**config.mk**
```make
export PLATFORM = asap7
export DESIGN_NAME = instr_fetch
export DESIGN_NICKNAME = d
export VERILOG_FILES = /design/src/rtl/instr_fetch.sv
export SDC_FILE = /design/constraint.sdc
export NUM_CORES = 1
export LEC_CHECK = 0
export ABC_AREA = 0
export BUFFER_PORTS_ARGS = -buffer_cell BUFx2_ASAP7_75t_R
export CAP_MARGIN = 20
export CORE_ASPECT_RATIO = 1.4
export CORE_MARGIN = 2
export CORE_UTILIZATION = 40
export CORNER = TC
export DETAILED_ROUTE_END_ITERATION = 8
export GPL_TIMING_DRIVEN = 0
export SETUP_SLACK_MARGIN = 2.0
export SLEW_MARGIN = 30
export SYNTH_ARGS = -nofsm -noshare
export SYNTH_HDL_FRONTEND = slang
export SYNTH_SLANG_ARGS = --single-unit
```
**constraint.sdc**
```tcl
# times in ps, capacitances in fF
create_clock -name clk -period 550 [get_ports clk]
set_input_delay 82.5 -clock clk [delete_from_list [all_inputs] [get_ports clk]]
set_output_delay 82.5 -clock clk [all_outputs]
set_load 2 [all_outputs]
```
**src/rtl/instr_fetch.sv**
```systemverilog
// instr_fetch: issues PC reads to instruction memory and buffers in-order responses for decode.
module instr_fetch #(
    parameter int DEPTH = 2,
    parameter int XLEN  = 32
) (
    input  logic            clk,
    input  logic            rst,
    input  logic [XLEN-1:0] pc_i,
    input  logic            pc_valid_i,
    output logic            pc_ready_o,
    input  logic            flush_i,
    output logic            imem_req_valid_o,
    input  logic            imem_req_ready_i,
    output logic [XLEN-1:0] imem_req_addr_o,
    input  logic            imem_rsp_valid_i,
    input  logic [XLEN-1:0] imem_rsp_data_i,
    input  logic            imem_rsp_err_i,
    output logic            instr_valid_o,
    input  logic            instr_ready_i,
    output logic [XLEN-1:0] instr_o,
    output logic [XLEN-1:0] instr_pc_o,
    output logic            instr_fault_o
);
    localparam int AW = $clog2(DEPTH);
    localparam int CW = AW + 1;
    localparam logic [XLEN-1:0] NOP = XLEN'(32'h0000_0013);

    logic [XLEN-1:0] pq_mem [DEPTH];
    logic [AW-1:0]   pq_wr, pq_rd;
    logic [CW-1:0]   pq_cnt;
    logic [XLEN-1:0] of_instr [DEPTH];
    logic [XLEN-1:0] of_pc [DEPTH];
    logic [DEPTH-1:0] of_fault;
    logic [AW-1:0]   of_wr, of_rd;
    logic [CW-1:0]   of_cnt, drop_cnt;
    logic [CW+1:0]   used;
    logic            credit, issue, rsp_drop, rsp_take, of_pop;

    // Every slot is claimed at issue, so a response always finds room in the out FIFO.
    assign used             = (CW+2)'(pq_cnt) + (CW+2)'(drop_cnt) + (CW+2)'(of_cnt);
    assign credit           = used < (CW+2)'(DEPTH);
    assign imem_req_valid_o = pc_valid_i & credit & ~flush_i;
    assign imem_req_addr_o  = pc_i;
    assign pc_ready_o       = imem_req_ready_i & credit & ~flush_i;
    assign issue            = imem_req_valid_o & imem_req_ready_i;
    assign rsp_drop         = imem_rsp_valid_i & (drop_cnt != '0);
    assign rsp_take         = imem_rsp_valid_i & (drop_cnt == '0) & (pq_cnt != '0);
    assign of_pop           = instr_valid_o & instr_ready_i;
    assign instr_valid_o    = of_cnt != '0;
    assign instr_o          = of_instr[of_rd];
    assign instr_pc_o       = of_pc[of_rd];
    assign instr_fault_o    = of_fault[of_rd];

    // Pending-queue pointers: push on issue, pop when a live response returns.
    always_ff @(posedge clk or negedge rst) begin
        if (!rst) begin
            pq_wr  <= '0;
            pq_rd  <= '0;
            pq_cnt <= '0;
        end else if (flush_i) begin
            pq_wr  <= '0;
            pq_rd  <= '0;
            pq_cnt <= '0;
        end else begin
            if (issue) pq_wr <= pq_wr + 1'b1;
            if (rsp_take) pq_rd <= pq_rd + 1'b1;
            pq_cnt <= pq_cnt + CW'(issue) - CW'(rsp_take);
        end
    end

    // Pending-queue storage holds the PC of each live request.
    always_ff @(posedge clk) begin
        if (issue) pq_mem[pq_wr] <= pc_i;
    end

    // Requests orphaned by a flush are counted so their responses can be discarded.
    always_ff @(posedge clk or negedge rst) begin
        if (!rst) drop_cnt <= '0;
        else if (flush_i) drop_cnt <= drop_cnt + pq_cnt - CW'(imem_rsp_valid_i && (drop_cnt != '0 || pq_cnt != '0));
        else if (rsp_drop) drop_cnt <= drop_cnt - 1'b1;
    end

    // Out-FIFO pointers: push on a live response, pop on the decode handshake.
    always_ff @(posedge clk or negedge rst) begin
        if (!rst) begin
            of_wr  <= '0;
            of_rd  <= '0;
            of_cnt <= '0;
        end else if (flush_i) begin
            of_wr  <= '0;
            of_rd  <= '0;
            of_cnt <= '0;
        end else begin
            if (rsp_take) of_wr <= of_wr + 1'b1;
            if (of_pop) of_rd <= of_rd + 1'b1;
            of_cnt <= of_cnt + CW'(rsp_take) - CW'(of_pop);
        end
    end

    // Out-FIFO storage; a faulted fetch is replaced by a NOP so decode stays harmless.
    always_ff @(posedge clk or negedge rst) begin
        if (!rst) begin
            for (int i = 0; i < DEPTH; i++) begin
                of_instr[i] <= '0;
                of_pc[i]    <= '0;
            end
            of_fault <= '0;
        end else if (rsp_take && !flush_i) begin
            of_instr[of_wr] <= imem_rsp_err_i ? NOP : imem_rsp_data_i;
            of_pc[of_wr]    <= pq_mem[pq_rd];
            of_fault[of_wr] <= imem_rsp_err_i;
        end
    end

    // A response with nothing outstanding means the memory broke the ordering contract.
    rsp_has_owner: assert property (@(posedge clk) disable iff (!rst)
        imem_rsp_valid_i |-> (pq_cnt != '0 || drop_cnt != '0));
endmodule

```
==> Word-level counts from Yosys, hierarchy flattened <==
Memory sizes are Yosys's and may differ from the RTL's.
Cells that the tools add are included.
{ "word_totals": {"register_bits": 140, "memories": 1, "mem_bits_rw": 64, "output_inout_bits": 100, "inputBits": 72} }
{ "mem_list": {"columns": ["memory", "depth", "width", "read_ports", "rd_clocked_by_memory_dff", "write_ports", "line_no", "text"], "rows": [
  ["pq_mem", 2, 32, 1, 0, 1, "28", "logic [XLEN-1:0] pq_mem [DEPTH];"]
]} }
{ "op_classes": {"n_lt_le_gt_ge": 7, "n_bitwise": 12, "n_addsub": 13, "mux": 30, "reduce_logical": 14} }
{ "ops": {"columns": ["operator", "count"], "rows": [
  ["$mux W32", 8],
  ["$bwmux W64", 2],
  ["$demux W32 S1", 1],
  ["$reduce_bool A2 Y1", 7],
  ["$mux W1", 13],
  ["$and A1 B1 Y1", 9],
  ["$mux W2", 4],
  ["$sub A2 B1 Y2", 3],
  ["$add A1 B1 Y1 const B", 4],
  ["$add A2 B1 Y2", 2],
  ["$add A3 B2 Y4", 1],
  ["$ge A2 B2 Y1 const B", 2],
  ["$logic_and A1 B1 Y1", 4],
  ["$lt A1 B2 Y1 const B", 2],
  ["$lt A4 B2 Y1 const B", 1],
  ["$not A1 Y2", 2],
  ["$add A2 B2 Y3", 1],
  ["$add A2 B2 Y2", 1],
  ["$bwmux W2", 1],
  ["$logic_not A2 Y1", 1],
  ["$lt A2 B1 Y1 const B", 1],
  ["$sub A2 B1 Y2 const B", 1],
  ["$demux W1 S1", 1],
  ["$ge A1 B1 Y1 const B", 1],
  ["3 further kinds", 3]
]} }

==> Depth between registers and ports, before layout <==
{ "depth": {"ltp_word": 9, "depth_mapped": 8} }

==> Worst setup path before layout <==
No wires, ideal clock.
{ "synth_path": {"kind": "input -> output", "startpoint": "in flush_i", "endpoint": "out imem_req_valid_o", "path_stages": 5, "t_required_ps": 467.5, "arrival_ps": 219.9, "slack_ps": 247.6, "cell_sequence": "BUFx3 INVx1 AND5x2 BUFx6f BUFx12f"} }
{ "synth_via": {"elab_chain_cells": 2} }
{ "synth_rtl": {"columns": ["item", "line_no", "text"], "rows": [
  ["start: declaration", "11", "input logic flush_i,"],
  ["$not A1 Y1", "42", "assign imem_req_valid_o = pc_valid_i & credit & ~flush_i;"],
  ["$and A1 B1 Y1", "42", null],
  ["end: declaration", "12", "output logic imem_req_valid_o,"]
]} }
Every way passes these cells.

==> Worst setup path after layout <==
{ "layout_path": {"startpoint": "reg of_rd", "endpoint": "out instr_pc_o[11]"} }
{ "layout_via": {"elab_chain_cells": 4} }
{ "layout_rtl": {"columns": ["item", "line_no", "text"], "rows": [
  ["start: declaration", "34", "logic [AW-1:0] of_wr, of_rd;"],
  ["start signal: assignment", "95", "if (of_pop) of_rd <= of_rd + 1'b1;"],
  ["$not A1 Y2 (implied by the code)", "51", "assign instr_pc_o = of_pc[of_rd];"],
  ["$mux W32 (implied by the code) (3 in series)", "51", null],
  ["end: declaration", "21", "output logic [XLEN-1:0] instr_pc_o,"]
]} }
Every way passes these cells. The select of a mux whose other input is x is not followed.

==> metrics.md <==
| Metric | Value |
|---|---|
| Status | `finished clean` |
| Final min period | `409 ps` |
| Leakage power | `145 nW` |
| Worst Hold Class | `in -> async` |
| Yosys top cell area share | `34.8%` |
| Die width | `20.5 um` |
| CTS Buf Count | `13` |
| Syn Inst Count | `roughly 1100` |
| Placed Instances | `1625` |
| Die height | `27.1 um` |
| Vias per inst | `about 6.4` |
| Clk slew on worst S/H paths | `between 15 and 20 ps` |
| Top-Level Pins | `172` |
| Final Max Slew Viols | `0` |
| Clk buf depth | `3` |
| Starting Density | `just over 40%` |
| Initial DRC count | `213` |
| Diode count | `0` |
| # port buffers | `between 150 and 200` |
| Cell Count, Final, Fillers Out | `1647` |
| Setup ws final | `141 ps` |
| Final instance area | `182 um2` |
| Register bit total from synthesis | `204` |
| Clk_skew | `6.31 ps` |
| Worst slew pin tran | `134 ps` |
| RSZ-0062 raised after global routing | `no` |
| Final WL | `3.61 mm` |
| Dominant cells by area after synthesis | `DFFASRHQNx1 (35%), DFFHQNx1 (12%), OA21x2 (11%), NAND2x1 (9.6%), AO21x1 (7.2%)` |
| CTS tree | `done` |
| CP endpoint kind | `output port` |
| Final period utilization | `between 70% and 80%` |
| Synth Flop Type | `DFFASRHQNx1` |
| CTS hold repair buffers | `1` |
| First-pass DRT Iterations | `4` |
| Largest net degree at the start of global routing | `59` |
| Distinct cells, synth | `35` |
| Setup TNS | `0 ps` |
| CP peak stage delay | `55 ps` |
| DR DRC count | `0` |
| Top-count cell post-synth | `NAND2x1` |
| Post-Syn Area | `about 150 um2` |
| Post-detail-place hpwl | `2.74 mm` |
| Synth Warn # | `1` |
| Syn_area_per_cell | `~0.13 um2` |
| Pre-CTS setup slack | `206 ps` |
| Async SR Flop Fraction | `68.6%` |
| Row cnt | `84` |
| CP Data Required Time | `468 ps` |
| Layout area overhead | `19.1%` |
| CP cell instances | `BUFx2 -> BUFx2 -> BUFx2 -> NAND2x1 -> OA21x2 -> BUFx2` |
| Critical Path Start Type | `flop` |
| Power Density | `9600 nW/um2` |
| Routed Antenna Nets | `0` |
| Global-route wire length before repair | `5.45 mm` |
| Root buffer cell | `BUFx8` |
| Die Area | `555 um2` |
| Number of global-route vias before repair | `9856` |
| Fraction of final layout cells with drive strength greater than 1 | `40.7%` |
| Setup CP Type | `reg -> out` |
| Worst vdd ir | `approximately 6.0 mV` |
| Crit path DAT | `~330 ps` |
| Most frequent CP cell | `BUFx2` |
| Setup violations, final | `0` |
| H-tree levels | `1` |
| Reg2Reg Depth | `8` |
| CP Max Fanout | `10` |
| Largest area contributor in the netlist | `DFFASRHQNx1` |
| Via count | `10500` |
| Final #Nets | `roughly 1500` |
| Post-CTS Resized | `0` |
| Seq/Total Area, Yosys | `47.1%` |
| Max-cap violations | `0` |
| Top cells by count, synth | `NAND2x1 (167), OA21x2 (166), INVx1 (141)` |
| Achievable frequency | `between 2000 and 2500 MHz` |
| Clock latency reported for the late side of the worst-skew pair | `79 ps` |
| CTS Sinks | `204` |
| GRT Overall Usage | `7.62%` |
| Wirelength per Cell | `2.19 um` |
| Post-CTS Setup Bufs | `0` |
| Remaining global-route overflow | `0` |
| Fin. Hold Viols | `0` |
| Placer Congestion | `0.536` |
| Slowest cell on crit path | `DFFASRHQNx1` |
| Core ar. | `372 um2` |
| Worst hold slack | `about 13 ps` |
| Slew HR | `58.0%` |
| Placed Instance Area | `approximately 180 um2` |
## metrics by stage
step | total power [mW] | utilization, %
floorplan | 1.26 | -
global placement | 1.43 | 47.2
detailed placement | 1.43 | 47.4
CTS | 1.76 | 48.8
global route | 1.81 | 48.8
finish | 1.74 | 48.8
## state kept, by name, summed over array words and instances, names as in the netlist
register	flops
of_instr	64
of_pc	64
pq_mem	64
drop_cnt	2
of_cnt	2
of_fault	2
pq_cnt	2
of_rd	1
of_wr	1
pq_rd	1
pq_wr	1
## layer usage
layer	global-route usage [%]	routed length, um	up-vias	part of all wire (%)
M1	-	-	4178	-
M5	1.68	112	0	3.1
M6	0	0	0	0
M7	0	0	-	0
M4	2.35	346	82	9.6
M3	16.1	1780	539	49
M2	16.8	1380	5750	38
## worst max-delay path, delay by kind of cell (launching register included)
kind            cells  cell delay, ps
buf+inv             4             139
flops               1              55
compound gates      1              25
simple gates        1              23
## cells by family after synthesis
group	share of synthesized area, %
xor gates and xnor gates	0.421
DFF	47.1
buffers and inverters	10.4
and+or+nand+nor	22.1
AOI/OAI and AO/OA	19.9
other	0.0287
## layout make-up
type	count	area [um2]
tap	168	4.90
fill	2079	191
sequential	204	71.7
inverter	141	6.17
clock buffer	18	4.46
buffer	121	9.75
tie	140	6.12
timing repair buffer	172	13.2
clock inverter	3	0.510
multi-input combinational	680	64.7
## final timing paths
| check | startpoint | to | slack, ps |
|---|---|---|---|
| hold reg to reg | of_instr[1] | of_instr[1] | 58 |
| setup reg to reg | drop_cnt[0] | of_instr[62] | 242 |
| hold / removal | rst | of_cnt[0] | 13 |
| max in group asynchronous | rst | of_instr[19] | 409 |
| setup / recovery | of_rd | instr_pc_o[11] | 141 |
| min in group clk | flush_i | drop_cnt[0] | 34 |
## report_power, final
part           internal, mW  total, mW  leakage (nW)  switching, mW
Combinational         0.390      0.709          99.6          0.318
Clock                 0.171      0.328          7.23          0.157
Sequential            0.614      0.706          37.8         0.0919
Total                  1.18       1.74           145          0.567
## cell usage in the layout (no fill, tap or decap), drive strengths merged
master	synthesis	layout
BUF	121	311
NAND2	168	168
OA21	166	166
INV	141	143
DFFASRHQN	140	140
TIEHI	1	140
AO21	133	133
AND2	102	102
AND4	69	69
DFFHQN	64	64
OR3	7	7
AND3	7	7
AOI21	4	4
NAND3	3	3
XOR2	3	3
OAI21	3	3
AND5	3	3
OR2	2	2
OR4	2	2
NOR2	2	2
AO31	2	2
AOI211	1	1
OA211	1	1
AO22	1	1
XNOR2	1	1
CKINVDC	0	1
Note: power is estimated with default switching activity, not from simulation.
